**src/rtl/arith_cmd_ctrl.sv**
```systemverilog
// Command sequencer: gathers opcode/A/B bytes from the UART, drives the shared
// add/sub datapath, latches the result and returns result + flags bytes.
module arith_cmd_ctrl #(
  parameter int          TIMEOUT_CYCLES = 1_000_000,
  parameter logic [7:0]  OP_ADD         = 8'h2B,
  parameter logic [7:0]  OP_SUB         = 8'h2D
) (
  input  logic       clk,
  input  logic       rst_n,
  input  logic [7:0] rx_data,
  input  logic       rx_valid,
  output logic [7:0] tx_data,
  output logic       tx_send,
  input  logic       tx_busy,
  output logic [7:0] dp_a,
  output logic [7:0] dp_b,
  output logic       dp_sub,
  input  logic [7:0] dp_sum,
  input  logic       dp_ovf,
  output logic [7:0] result_q,
  output logic       ovf_q,
  output logic       busy,
  output logic       err_timeout
);

  localparam int             CNT_W   = $clog2(TIMEOUT_CYCLES);
  localparam logic [CNT_W-1:0] CNT_MAX = CNT_W'(TIMEOUT_CYCLES - 1);
  localparam logic [7:0]     ERR_BYTE = 8'h45;

  typedef enum logic [3:0] {
    IDLE, GET_A, GET_B, EXEC, CAPT,
    SEND_RES, ACK_RES, SEND_FLG, ACK_FLG, SEND_ERR, ACK_ERR
  } state_t;

  state_t           state, state_n;
  logic [CNT_W-1:0] tmo_cnt;
  logic             ld_sub, ld_a, ld_b, capt, send, tmo, cnt_clr, cnt_inc;
  logic [7:0]       send_byte;

  assign busy = (state != IDLE);

  always_comb begin
    state_n   = state;
    ld_sub    = 1'b0;
    ld_a      = 1'b0;
    ld_b      = 1'b0;
    capt      = 1'b0;
    send      = 1'b0;
    send_byte = 8'h00;
    tmo       = 1'b0;
    cnt_clr   = 1'b0;
    cnt_inc   = 1'b0;
    case (state)
      IDLE: begin
        if (rx_valid) begin
          if (rx_data == OP_ADD || rx_data == OP_SUB) begin
            ld_sub  = 1'b1;
            cnt_clr = 1'b1;
            state_n = GET_A;
          end else begin
            state_n = SEND_ERR;
          end
        end
      end
      GET_A, GET_B: begin
        // Timeout takes priority over a byte arriving on the same cycle.
        if (tmo_cnt == CNT_MAX) begin
          tmo     = 1'b1;
          state_n = IDLE;
        end else if (rx_valid) begin
          cnt_clr = 1'b1;
          if (state == GET_A) begin
            ld_a    = 1'b1;
            state_n = GET_B;
          end else begin
            ld_b    = 1'b1;
            state_n = EXEC;
          end
        end else begin
          cnt_inc = 1'b1;
        end
      end
      EXEC: state_n = CAPT;
      CAPT: begin
        capt    = 1'b1;
        state_n = SEND_RES;
      end
      SEND_RES: begin
        if (!tx_busy) begin
          send      = 1'b1;
          send_byte = result_q;
          state_n   = ACK_RES;
        end
      end
      ACK_RES: if (tx_busy) state_n = SEND_FLG;
      SEND_FLG: begin
        if (!tx_busy) begin
          send      = 1'b1;
          send_byte = {7'b0, ovf_q};
          state_n   = ACK_FLG;
        end
      end
      ACK_FLG: if (tx_busy) state_n = IDLE;
      SEND_ERR: begin
        if (!tx_busy) begin
          send      = 1'b1;
          send_byte = ERR_BYTE;
          state_n   = ACK_ERR;
        end
      end
      ACK_ERR: if (tx_busy) state_n = IDLE;
      default: state_n = IDLE;
    endcase
  end

  always_ff @(posedge clk or negedge rst_n) begin
    if (!rst_n) begin
      state       <= IDLE;
      tmo_cnt     <= '0;
      dp_a        <= 8'h00;
      dp_b        <= 8'h00;
      dp_sub      <= 1'b0;
      result_q    <= 8'h00;
      ovf_q       <= 1'b0;
      tx_send     <= 1'b0;
      tx_data     <= 8'h00;
      err_timeout <= 1'b0;
    end else begin
      state       <= state_n;
      tx_send     <= send;
      err_timeout <= tmo;
      if (cnt_clr)      tmo_cnt <= '0;
      else if (cnt_inc) tmo_cnt <= tmo_cnt + 1'b1;
      if (ld_sub) dp_sub <= (rx_data == OP_SUB);
      if (ld_a)   dp_a   <= rx_data;
      if (ld_b)   dp_b   <= rx_data;
      if (capt) begin
        result_q <= dp_sum;
        ovf_q    <= dp_ovf;
      end
      // tx_data stays put through the ACK state until the next send.
      if (send) tx_data <= send_byte;
    end
  end

endmodule

```
**config.mk**
```make
export PLATFORM = ihp-sg13g2
export DESIGN_NAME = arith_cmd_ctrl
export DESIGN_NICKNAME = d
export VERILOG_FILES = /design/src/rtl/arith_cmd_ctrl.sv
export SDC_FILE = /design/constraint.sdc
export NUM_CORES = 1
export LEC_CHECK = 0
export BUFFER_PORTS_ARGS = -buffer_cell sg13g2_buf_2
export CORE_MARGIN = 25
export CORE_UTILIZATION = 40
export CTS_CLUSTER_DIAMETER = 60
export DETAILED_ROUTE_END_ITERATION = 7
export GPL_ROUTABILITY_DRIVEN = 0
export PLACE_DENSITY_LB_ADDON = 0.3
export SYNTH_ARGS = -nofsm -noshare
export SYNTH_HDL_FRONTEND = slang
export SYNTH_SLANG_ARGS = --single-unit
```
**constraint.sdc**
```tcl
create_clock -name clk -period 2 [get_ports clk]
set_input_delay 0.3 -clock clk [delete_from_list [all_inputs] [get_ports clk]]
set_output_delay 0.3 -clock clk [all_outputs]
set_load 0.01 [all_outputs]
```
**ihp-sg13g2_excerpts/config.mk**
```make
# From ihp-sg13g2/config.mk (excerpt)
# A value set with ?= is a default, which the design's own settings replace.
export DONT_USE_CELLS += \
sg13g2_lgcp_1 \
sg13g2_sighold \
sg13g2_slgcp_1 \
sg13g2_dfrbp_2
export MIN_ROUTING_LAYER    ?= Metal2
export MAX_ROUTING_LAYER    ?= Metal5
```
**ihp-sg13g2_excerpts/tech.lef**
```lef
# From ihp-sg13g2/lef/sg13g2_tech.lef (excerpt)
LAYER Metal1
  TYPE ROUTING ;
  DIRECTION HORIZONTAL ;
  PITCH 0.42 ;
  WIDTH 0.16 ;
END Metal1
LAYER Metal2
  TYPE ROUTING ;
  DIRECTION VERTICAL ;
  PITCH 0.48 ;
  WIDTH 0.20 ;
END Metal2
LAYER Metal3
  TYPE ROUTING ;
  DIRECTION HORIZONTAL ;
  PITCH 0.42 ;
  WIDTH 0.20 ;
END Metal3
LAYER Metal4
  TYPE ROUTING ;
  DIRECTION VERTICAL ;
  PITCH 0.48 ;
  WIDTH 0.20 ;
END Metal4
LAYER Metal5
  TYPE ROUTING ;
  DIRECTION HORIZONTAL ;
  PITCH 0.42 ;
  WIDTH 0.20 ;
END Metal5
# From ihp-sg13g2/lef/sg13g2_stdcell.lef (excerpt)
SITE CoreSite
  CLASS CORE ;
  SIZE 0.48 BY 3.78 ;
END CoreSite
```
**ihp-sg13g2_excerpts/setRC.tcl**
```tcl
# From ihp-sg13g2/setRC.tcl (excerpt)
# Resistance in kohm and capacitance in pF, per um of wire. Final timing uses extracted values instead.
set_layer_rc -layer Metal2 -resistance 2.53519E-03 -capacitance 1.69121E-04
set_layer_rc -layer Metal3 -resistance 1.54329E-03 -capacitance 1.82832E-04
set_layer_rc -layer Metal4 -resistance 6.31424E-04 -capacitance 1.66454E-04
set_layer_rc -layer Metal5 -resistance 6.84051E-04 -capacitance 8.57431E-05
set_wire_rc -signal -resistance 2.07259E-03 -capacitance 1.73072E-04
set_wire_rc -clock -resistance 2.48603E-03 -capacitance 1.44812E-04
```
**ihp-sg13g2_excerpts/cells.lib**
```liberty
/* Excerpt of the cell library that the flow read, with its values unchanged. It holds, for a
   selection of cell families, the type with the most instances after synthesis of the first run. It
   also covers part of the worst setup path after synthesis of the first run. Delay tables are given
   for some arcs of that path. Of an arc's conditions, only those that set its delay on the path are
   kept. Other cells, attributes and tables are omitted. */
/* ihp-sg13g2/lib/sg13g2_stdcell_typ_1p20V_25C.lib */
library (sg13g2_stdcell_typ_1p20V_25C) {
  delay_model : table_lookup;
  capacitive_load_unit (1,pf);
  leakage_power_unit : "1pW";
  time_unit : "1ns";
  voltage_unit : "1V";
  nom_temperature : 25;
  nom_voltage : 1.2;
  operating_conditions (sg13g2_stdcell_typ_1p20V_25C) {
    process : 1;
    temperature : 25;
    voltage : 1.2;
  }
  lu_table_template (TIMING_DELAY_7x7ds1) {
    variable_1 : input_net_transition;
    variable_2 : total_output_net_capacitance;
  }
  cell (sg13g2_dfrbpq_1) {
    area : 48.9888;
    cell_leakage_power : 510.516;
    pin (Q) {
      direction : "output";
      function : "IQ";
    }
    pin (CLK) {
      direction : "input";
      capacitance : 0.00276968;
    }
    pin (D) {
      direction : "input";
      capacitance : 0.00141962;
    }
    pin (RESET_B) {
      direction : "input";
      capacitance : 0.00508666;
    }
    ff (IQ,IQN) {
      clear : "RESET_B'";
      clocked_on : "CLK";
      next_state : "D";
    }
  }
  cell (sg13g2_mux2_1) {
    area : 18.144;
    cell_leakage_power : 246.339;
    pin (X) {
      direction : "output";
      function : "(!S*A0)+(S*A1)";
    }
    pin (A0) {
      direction : "input";
      capacitance : 0.00278055;
    }
    pin (A1) {
      direction : "input";
      capacitance : 0.00288461;
    }
    pin (S) {
      direction : "input";
      capacitance : 0.00505031;
    }
  }
  cell (sg13g2_nand4_1) {
    area : 10.8864;
    pin (Y) {
      direction : "output";
      function : "!(A*B*C*D)";
      timing () {
        related_pin : "C";
        timing_sense : negative_unate;
        timing_type : combinational;
        cell_fall (TIMING_DELAY_7x7ds1) {
          index_1 ("0.0186, 0.0966, 0.174, 0.3294, 0.6408, 1.263, 2.5074");
          index_2 ("0.001, 0.0234, 0.039, 0.0648, 0.108, 0.18, 0.3");
          values ( \
            "0.0791897, 0.257114, 0.379621, 0.581898, 0.920276, 1.48483, 2.42468", \
            "0.10484, 0.287102, 0.410026, 0.612881, 0.951772, 1.51633, 2.45636", \
            "0.122763, 0.31317, 0.436788, 0.639716, 0.978718, 1.5433, 2.48382", \
            "0.149237, 0.359991, 0.487556, 0.692292, 1.03187, 1.59691, 2.53813", \
            "0.184844, 0.43981, 0.57861, 0.793643, 1.13878, 1.70466, 2.64554", \
            "0.231357, 0.56474, 0.728882, 0.968928, 1.3381, 1.91894, 2.86522", \
            "0.305536, 0.750595, 0.96008, 1.24848, 1.67121, 2.30329, 3.28792" \
          );
        }
      }
    }
    pin (A) {
      direction : "input";
      capacitance : 0.00287103;
    }
    pin (B) {
      direction : "input";
      capacitance : 0.00301034;
    }
    pin (C) {
      direction : "input";
      capacitance : 0.00302907;
    }
    pin (D) {
      direction : "input";
      capacitance : 0.00299934;
    }
  }
  cell (sg13g2_nor4_2) {
    area : 21.7728;
    pin (Y) {
      direction : "output";
      function : "!(A+B+C+D)";
      timing () {
        related_pin : "B";
        timing_sense : negative_unate;
        timing_type : combinational;
        cell_rise (TIMING_DELAY_7x7ds1) {
          index_1 ("0.0186, 0.0966, 0.174, 0.3294, 0.6408, 1.263, 2.5074");
          index_2 ("0.001, 0.0468, 0.078, 0.1296, 0.216, 0.36, 0.6");
          values ( \
            "0.106402, 0.381209, 0.565723, 0.870422, 1.38039, 2.23012, 3.64633", \
            "0.131772, 0.407908, 0.592791, 0.898184, 1.40872, 2.25888, 3.6756", \
            "0.148284, 0.429142, 0.614416, 0.91995, 1.43094, 2.28123, 3.69725", \
            "0.171035, 0.469407, 0.655678, 0.961455, 1.47611, 2.32276, 3.73989", \
            "0.198486, 0.541047, 0.735455, 1.04524, 1.55715, 2.40812, 3.82583", \
            "0.229612, 0.652975, 0.869757, 1.19948, 1.724, 2.5772, 3.99471", \
            "0.283305, 0.82364, 1.08197, 1.45514, 2.02385, 2.90841, 4.33699" \
          );
        }
      }
    }
    pin (A) {
      direction : "input";
      capacitance : 0.00575888;
    }
    pin (B) {
      direction : "input";
      capacitance : 0.00571716;
    }
    pin (C) {
      direction : "input";
      capacitance : 0.00567206;
    }
    pin (D) {
      direction : "input";
      capacitance : 0.00553397;
    }
  }
  cell (sg13g2_o21ai_1) {
    area : 9.072;
    cell_leakage_power : 126.64;
    pin (Y) {
      direction : "output";
      function : "!((A1+A2)*B1)";
      timing () {
        related_pin : "B1";
        timing_sense : negative_unate;
        timing_type : combinational;
        when : "(!A1 * A2)";
        cell_rise (TIMING_DELAY_7x7ds1) {
          index_1 ("0.0186, 0.0966, 0.174, 0.3294, 0.6408, 1.263, 2.5074");
          index_2 ("0.001, 0.0234, 0.039, 0.0648, 0.108, 0.18, 0.3");
          values ( \
            "0.0262113, 0.103863, 0.156151, 0.242507, 0.386914, 0.627693, 1.0289", \
            "0.049992, 0.147256, 0.200681, 0.287231, 0.43188, 0.672791, 1.0747", \
            "0.0625123, 0.18345, 0.241251, 0.329751, 0.474512, 0.715363, 1.11694", \
            "0.0802571, 0.241576, 0.311932, 0.411152, 0.56194, 0.803997, 1.20556", \
            "0.103777, 0.328262, 0.421662, 0.547293, 0.722422, 0.979961, 1.38616", \
            "0.13537, 0.446501, 0.576663, 0.744918, 0.972709, 1.28196, 1.72688", \
            "0.176977, 0.604649, 0.788552, 1.02673, 1.33513, 1.7471, 2.29607" \
          );
        }
      }
    }
    pin (A1) {
      direction : "input";
      capacitance : 0.00337155;
    }
    pin (A2) {
      direction : "input";
      capacitance : 0.0033406;
    }
    pin (B1) {
      direction : "input";
      capacitance : 0.00320963;
    }
  }
}
```
# Word level (Yosys, flattened, before mapping)
# Cells that the tools add are included.
[totals] register_bits=60 word_cells=78
[op_classes] n_eq_ne=20 n_reduce_logical=8 add_sub_neg=1 mux=39
[op_table] cell="20-bit 2-to-1 mux" count=2
[op_table] cell="4-bit 2-to-1 mux" count=9
[op_table] cell="4-bit case mux with 9 select lines" count=1
[op_table] cell="8-bit case mux with 3 select lines" count=1
[op_table] cell="1-bit 2-to-1 mux" count=23
[op_table] cell="20-bit by 1-bit adder with 20-bit output, second input constant" count=1
[op_table] cell="20-bit == test, second input constant" count=1
[op_table] cell="4-bit by 3-bit == test with 1-bit output, second input constant" count=4
[op_table] cell="8-bit by 6-bit == test with 1-bit output, second input constant" count=2
[op_table] cell="4-bit == test, second input constant" count=3
[op_table] cell="2-bit != test, second input constant" count=5
[op_table] cell="4-bit by 2-bit == test with 1-bit output, second input constant" count=2
[op_table] cell="8-bit 2-to-1 mux" count=1
[op_table] cell="7-bit 2-to-1 mux" count=1
[op_table] cell="7-bit AND reduction" count=1
[op_table] cell="4-bit by 1-bit == test with 1-bit output, second input constant" count=1
[op_table] cell="4-bit logical NOT" count=1
[op_table] cell="4-bit nonzero test" count=1
[op_table] cell="2-bit OR reduction" count=2
[op_table] cell="3-bit != test, second input constant" count=1
[op_table] cell="3-bit OR reduction" count=1
[op_table] cell="2-bit by 1-bit != test with 1-bit output, second input constant" count=1
[op_table] cell="1-bit case mux with 2 select lines" count=1
[op_table] cell="2-bit nonzero test" count=1
[op_table] cell="1-bit logical OR" count=1

# Logic depth before layout (Yosys ltp)
# Gate-level depths: netlist of the first run.
[logic_depth] ltp_word=6 mapped_depth=9 mapped_depth_nobuf=6

# Worst setup path after synthesis of the first run
# OpenSTA, ideal clock, no wires.
[synth_path] path_kind="reg2reg" startpoint="register tmo_cnt[0]" endpoint="register tmo_cnt[17]" setup_slack_ps=640 arrival_ps=1232 n_path_buf=0 setup_ps=128 stages_incl_launch_ff=7 required_time_ps=1872 cell_sequence="dfrbpq_1 -> nand4_1 -> nor4_2 -> and3_2 -> and4_1 -> nand4_1 -> o21ai_1"
[synth_via] elab_chain_cells=4 word_cells_on_any_way=9 cone_classes="add/sub (1); eq/ne (1); mux (6); reduce/logical (1)"
[synth_lines] element="from (decl)" line_no="36" source="logic [CNT_W-1:0] tmo_cnt;"
[synth_lines] element="from (signal assigned)" line_no="133" source="else if (cnt_inc) tmo_cnt <= tmo_cnt + 1'b1;"
[synth_lines] element="branches (longest 4 deep; another with 20-bit by 1-bit adder with 20-bit output)"
# Several ways; the timed one is not identified. The select of a mux whose other input is x is not followed.
# A chain may end at the register's enable or synchronous reset.

# Worst setup path after layout of the first run
# Ends and elaborated chain as after synthesis.

# Use of the excerpt's cells after synthesis of the first run
[synth_cells_by_type] cell="dfrbpq_1" count=60 area_um2=2939.3
[synth_cells_by_type] cell="mux2_1" count=29 area_um2=526.2
[synth_cells_by_type] cell="o21ai_1" count=27 area_um2=244.9
[synth_cells_by_type] cell="nand4_1" count=6 area_um2=65.3
[synth_cells_by_type] cell="nor4_2" count=1 area_um2=21.8
[synth_cells_by_type] cell="other types (26)" count=174 area_um2=1567.3
[synth_cells_by_type] cell="all cells" count=297 area_um2=5364.8

# Worst setup path after synthesis of the first run, arc by arc
# OpenSTA, ideal clock, no wires.
[synth_launch] path_kind="reg2reg" launch_clk_at_ns=0.0000
[synth_path_arcs] cell="dfrbpq_1" arc="CLK -> Q" edge_in_out="rise -> rise" in_slew_ns=0.0000 output_load_pF=0.0229 arc_delay_ns=0.2109
[synth_path_arcs] cell="nand4_1" arc="B -> Y" edge_in_out="rise -> fall" in_slew_ns=0.1011 output_load_pF=0.0191 arc_delay_ns=0.2477
[synth_path_arcs] cell="nor4_2" arc="B -> Y" edge_in_out="fall -> rise" in_slew_ns=0.2417 output_load_pF=0.0147 arc_delay_ns=0.2446
[synth_path_arcs] cell="and3_2" arc="C -> X" edge_in_out="rise -> rise" in_slew_ns=0.1966 output_load_pF=0.0118 arc_delay_ns=0.2045
[synth_path_arcs] cell="and4_1" arc="D -> X" edge_in_out="rise -> rise" in_slew_ns=0.0528 output_load_pF=0.0061 arc_delay_ns=0.1709
[synth_path_arcs] cell="nand4_1" arc="C -> Y" edge_in_out="rise -> fall" in_slew_ns=0.0514 output_load_pF=0.0031 arc_delay_ns=0.1070
[synth_path_arcs] cell="o21ai_1" arc="B1 -> Y" edge_in_out="fall -> rise" in_slew_ns=0.0781 output_load_pF=0.0014 arc_delay_ns=0.0460
[synth_capture] arrival_ns=1.2316 required_time_ns=1.8720 setup_slack_ns=0.6404

==> impl_metrics.tcl, run 1 <==
set metrics [dict create \
    outcome "finished, violations left" \
    failed_checks "fanout limit" \
    critPathMaxFanout 8 \
    cts_buffer_depth 2 \
    synth.net_count 318 \
    worstHoldPathType "input pin to flip-flop" \
    swShare_pct 24.7 \
    worst-slew-pin-transition_ns 0.407 \
    grt_pass1_vias 2550 \
    rsz0062_at_grt "false" \
    die_area_mm2 0.0275 \
    worstPathCellList "and4_1, nand3_1, or3_1, a22oi_1, buf_1, a21oi_1, o21ai_1" \
    hold_viol_final 0 \
    cts-root-buf "buf_4" \
    cts_tree "built" \
    crit_arrival_ns 1.79 \
    power_mw 4.49 \
    dr.pass1.iters 4 \
    dp_slack_ns 0.426 \
    synth.distinct_cells 31 \
    place_area_mm2 0.00598 \
    maxCapViolCount 0 \
    cp-start-kind "flip-flop" \
    setup_viol 0 \
    p_int_mw 3.38 \
    drc 0 \
    critPathSlowestCell "dfrbpq_1" \
    switching_power_mw 1.11 \
    vias 2455 \
    clock_latency_ns 0.33 \
    wl_metal4_um 97 \
    synth_warnings 1 \
    grt_pass1_wl_um 16700 \
    coreArea_mm2 0.0131 \
    die_h_um 166 \
    dr.max_layer_used "Metal4" \
    p_seq_share_pct 53.0 \
    required_ns 2.20 \
    finalInstanceArea_mm2 0.00639 \
    seq_area_frac_synth_pct 54.8 \
    drt_iter0_drc 118 \
    ctsResizeCount 0 \
    finalCriticalPeriod_ns 1.59 \
    htreeDepth 4 \
    cp-end-kind "flip-flop" \
    p_clk_share_pct 21.3 \
    drv_fanout 1 \
    metal3_length_um 4730 \
    synth_cells 297 \
    track_usage_pct 5.29 \
    holdPathStages 2 \
    p_leak_nw 448 \
    wirelength_um 10400 \
    irDropWorstVdd_v 0.00747 \
    synthToLayoutAreaGrowth_pct 19.1 \
    place_inst 366 \
    ios 58 \
    r2r_start "tmo_cnt[0]" \
    die_width_um 166 \
    setup_slack_ns 0.405 \
    taps 0 \
    fmax_mhz 627 \
    gr-total-overflow 0 \
    avgViaCountPerCell 6.34 \
    path_buf_inv 1 \
    power_density_mw_per_mm2 703 \
    dp_hpwl_um 8050 \
    nFillCells 768 \
    r2r_end "tmo_cnt[17]" \
    n_antenna_cell 0 \
    min_from "dp_sum[0]" \
    antenna_found_initial 0 \
    cts.hold.buffers_added 0 \
    cts_setup_buffers 0 \
    wl_per_cell_um 26.9 \
    port_buffers 57 \
    detail-route-antenna-nets 0 \
    synth.avg_cell_area_um2 18.1 \
    hold_path_end "result_q[0]" \
    rrSetupSlack_ns 0.41 \
    netlist_area_mm2 0.00537 \
    synth-seq-cells 60 \
    wirelength_metal2_um 5590 \
    skew_ns 0.00474 \
    r2r_cells 7 \
    drv_slew 0 \
    cts-buffers-inserted 17 \
    clock-sinks 60 \
    grt_max_degree 17 \
    fin_cells 387 \
    critical-path-top-delay-family "simple AND/OR/NAND/NOR gates" \
    timing.final.crit_share_pct 79.7 \
    slew_headroom_pct 83.7 \
    crit_path_max_incr_delay_ns 0.25 \
    fin_nets 406 \
    start_util_pct 41.1 \
    power_frac_comb_pct 25.8 \
    setup-tns-final_ns 0 \
    rows 30 \
    clk_pin_slew_ns 0.03 \
    drive_gt1_share_pct 21.2 \
    crit_type "flip-flop to flip-flop" \
]
==> how the worst max path moves through the flow <==
stage | start | endpoint | slack, ns | cells past startpoint
4_1_cts | tmo_cnt[0] | tmo_cnt[19] | 0.40 | 7
5_1_grt | tmo_cnt[0] | tmo_cnt[18] | 0.25 | 7
2_1_floorplan | tmo_cnt[0] | tmo_cnt[17] | 0.64 | 6
6_report | tmo_cnt[0] | tmo_cnt[17] | 0.41 | 7
3_3_place_gp | tmo_cnt[0] | tmo_cnt[19] | 0.49 | 7
3_5_place_dp | tmo_cnt[0] | tmo_cnt[19] | 0.43 | 7
==> cells in the mapped netlist (all sizes together) <==
cell    count  area [µm²]
dfrbpq     60        2940
mux2       29         526
nand2      27         196
o21ai      27         245
nand3      19         172
nor2       19         145
a21oi      16         145
inv        13        70.8
buf        12        96.2
nor3       12         116
a22oi      10         108
nand2b      8        72.6
nor2b       8        72.6
or4         7         102
nand4       6        65.3
and2        4        36.3
or2         4        38.1
and4        3        43.5
nand3b      3        38.1
nor4        3        43.5
a21o        2        25.4
and3        2        25.4
or3         2        27.2
xnor2       1        14.5
==> through the flow <==
step | util (%) | hold slack (ns)
2_1_floorplan | - | 0.281
3_3_place_gp | 45.8 | 0.289
3_5_place_dp | 45.8 | 0.297
4_1_cts | 48.9 | 0.154
5_1_grt | 48.9 | 0.133
6_report | 48.9 | 0.166
==> flip-flops by register name (all words and copies together), names as in the netlist <==
register and count:
result_q 8, state 4, err_timeout 1, tx_data 8, dp_a 8, ovf_q 1, dp_sub 1, tmo_cnt 20
tx_send 1, dp_b 8
==> logic make-up after synthesis <==
group	count (synthesis)	share of synthesized area, %
AND/OR/NAND/NOR	127	22.3
flip-flops	60	54.8
AO/OA/AOI/OAI	55	9.77
multiplexers	29	9.81
buffers and inverters	25	3.11
XOR/XNOR	1	0.271
==> routing by layer <==
| layer | vias up | GRT usage, % |
|---|---|---|
| Metal5 | - | 0 |
| Metal4 | 0 | 0 |
| Metal3 | 24 | 8.63 |
| Metal2 | 1147 | 13.0 |
| Metal1 | 1284 | - |
==> cells in the final DEF, fill, tap and decap left out, drive strengths merged <==
cell and n:
inv 17, dfrbpq 60, and4 3, and3 2, nand2 27, or3 2, o21ai 27, or4 7
a21o 2, nor2 19, nand3b 3, nand3 19, xnor2 1, nor3 12, buf 98, a21oi 16
a22oi 10, mux2 29, and2 4, nor4 3, nand4 6, nor2b 8, nand2b 8, or2 4
==> power groups by stage <==
stage / logic [mW] / registers, mW / clock network, mW
floorplan: 0.658 / 2.41 / 0
global placement: 1.16 / 2.38 / 0
detailed placement: 1.17 / 2.40 / 0
CTS: 1.18 / 2.38 / 0.971
global route: 1.28 / 2.42 / 1.03
finish: 1.16 / 2.38 / 0.955
==> final cells by class <==
| type | instances | area, µm² | share of cell area [%] |
|---|---|---|---|
| Clock buffer | 17 | 392 | 6.13 |
| Timing Repair Buffer | 81 | 708 | 11.1 |
| Clock inverter | 4 | 21.8 | 0.341 |
| Inverter | 13 | 70.8 | 1.11 |
| Multi-Input combinational cell | 212 | 2260 | 35.3 |
| Sequential cell | 60 | 2940 | 46.0 |
Note: power is estimated with default switching activity, not from simulation.
==> run 2: changes to the inputs <==
==> constraint.sdc (replaced) <==
create_clock -name clk -period 1.5 [get_ports clk]
set_input_delay 0.225 -clock clk [delete_from_list [all_inputs] [get_ports clk]]
set_output_delay 0.225 -clock clk [all_outputs]
set_load 0.01 [all_outputs]
==> run 2 against run 1 <==
  * The flow still finishes with violations (fanout limit)
  * Core utilization grew 1.5 points
  * First-iteration DRC count grew 3.4%
  * Sequential share of layout area shrank 1.3 points
  * Die area is the same
  * Non-clock buffer count grew 21
  * Global-route usage is essentially flat
  * Final cell count grew 5.4%
  * Flip-flop and latch count is the same
  * Design area grew 3.1%
  * Critical endpoint is now state[3]
  * Largest power group unchanged
==> impl_metrics.tcl, run 2 (same netlist as run 1, synthesis figures left out) <==
set metrics [dict create \
    finalCriticalPeriod_ns 1.40 \
    start_util_pct 41.1 \
    coreArea_mm2 0.0131 \
    clock-sinks 60 \
    worstHoldPathType "input pin to flip-flop" \
    drt_iter0_drc 122 \
    worst-slew-pin-transition_ns 0.361 \
    skew_ns 0.00382 \
    avgViaCountPerCell 6.12 \
    setup_viol 0 \
    taps 0 \
    wirelength_um 10400 \
    cts-root-buf "buf_4" \
    cts-buffers-inserted 17 \
    swShare_pct 24.5 \
    cp-end-kind "flip-flop" \
    port_buffers 57 \
    synthToLayoutAreaGrowth_pct 22.8 \
    power_density_mw_per_mm2 925 \
    drc 0 \
    rows 30 \
    die_h_um 166 \
    drv_fanout 1 \
    grt_max_degree 17 \
    cts_buffer_depth 2 \
    setup-tns-final_ns 0 \
    htreeDepth 4 \
    required_ns 1.71 \
    failed_checks "fanout limit" \
    place_inst 382 \
    worstPathCellList "and4_1, nand3_1, buf_1, nor4_1, o21ai_1, buf_4, and2_1, or4_1" \
    detail-route-antenna-nets 0 \
    drive_gt1_share_pct 22.5 \
    fin_nets 427 \
    fmax_mhz 716 \
    wl_per_cell_um 25.5 \
    fin_cells 408 \
    p_int_mw 4.60 \
    dp_hpwl_um 8080 \
    n_antenna_cell 0 \
    critPathMaxFanout 5 \
    power_frac_comb_pct 26.8 \
    nFillCells 753 \
    largest_register "tmo_cnt" \
    grt_pass1_vias 2678 \
    drv_slew 0 \
    crit_path_max_incr_delay_ns 0.20 \
    hold_viol_final 0 \
    antenna_found_initial 0 \
    crit_type "flip-flop to flip-flop" \
    slew_headroom_pct 85.6 \
    die_area_mm2 0.0275 \
    cp-start-kind "flip-flop" \
    setup_slack_ns 0.103 \
    cts_tree "built" \
    die_width_um 166 \
    track_usage_pct 5.33 \
    ios 58 \
    dr.pass1.iters 4 \
    gr-total-overflow 0 \
    largest_reg_flops 20 \
    switching_power_mw 1.49 \
    outcome "finished, violations left" \
    clk_pin_slew_ns 0.03 \
    maxCapViolCount 0 \
    timing.final.crit_share_pct 93.1 \
    irDropWorstVdd_v 0.00821 \
    p_leak_nw 443 \
    grt_pass1_wl_um 17000 \
    dp_slack_ns 0.0644 \
    mostFrequentLayoutCells "buf_2, dfrbpq_1, buf_1, mux2_1" \
    clock_latency_ns 0.33 \
    p_seq_share_pct 52.4 \
    critPathSlowestCell "dfrbpq_2" \
    crit_arrival_ns 1.60 \
    layout.cells.most_common "buf_2" \
    p_clk_share_pct 20.7 \
    vias 2497 \
]
-- run 2: what timing repair did --
action                                  4_1_cts  5_1_grt
hold buffers                                  0        0
resized for setup                             0        4
setup buffers                                 0        5
endpoints found under the setup margin        0       13
-- run 2: worst paths after layout --
kind,startpoint,end,slack [ns],cells past startpoint
max reg2reg,tmo_cnt[3],state[3],0.10,8
min reg2reg,tx_data[2],tx_data[2],0.32,1
max,tmo_cnt[3],state[3],0.10,8
max in group asynchronous,rst_n,result_q[1],0.92,3
min in group asynchronous,rst_n,dp_a[2],0.13,1
min,dp_ovf,ovf_q,0.09,2
-- run 2: per-stage QoR --
stage	instance area (µm²)	total power, mW	hold slack (ns)	utilization [%]
floorplan	5370	4.10	0.281	-
global placement	6120	4.79	0.294	46.9
detailed placement	6120	4.82	0.302	46.9
CTS	6540	6.11	0.0725	50.0
global route	6590	6.43	0.0595	50.4
finish	6590	6.09	0.0898	50.4
-- run 2: cell type report --
type / instances / area [µm²] / area share (%)
Sequential cell: 60 / 2940 / 44.7
Multi-Input combinational cell: 212 / 2260 / 34.3
Timing Repair Buffer: 102 / 898 / 13.6
Clock buffer: 17 / 392 / 5.95
Inverter: 13 / 70.8 / 1.07
Clock inverter: 4 / 21.8 / 0.331
-- run 2: critical path: cells and delay by family (launching register included) --
family	cells	cell delay [ns]
flip-flops	1	0.20
AND/OR/NAND/NOR	5	0.75
AO/OA/AOI/OAI	1	0.11
buffers and inverters	2	0.21
-- run 2: layer usage --
metal | global-route usage, % | wire [µm]
Metal2 | 12.6 | 5520
Metal3 | 9.10 | 4780
Metal4 | 0 | 112
Metal5 | 0 | 0
-- run 2: power groups by stage --
stage / Combinational, mW / Sequential [mW] / Clock [mW]
4_1_cts: 1.63 / 3.19 / 1.29
2_1_floorplan: 0.878 / 3.22 / 0
5_1_grt: 1.81 / 3.25 / 1.37
3_3_place_gp: 1.60 / 3.19 / 0
3_5_place_dp: 1.61 / 3.21 / 0
6_report: 1.63 / 3.19 / 1.26
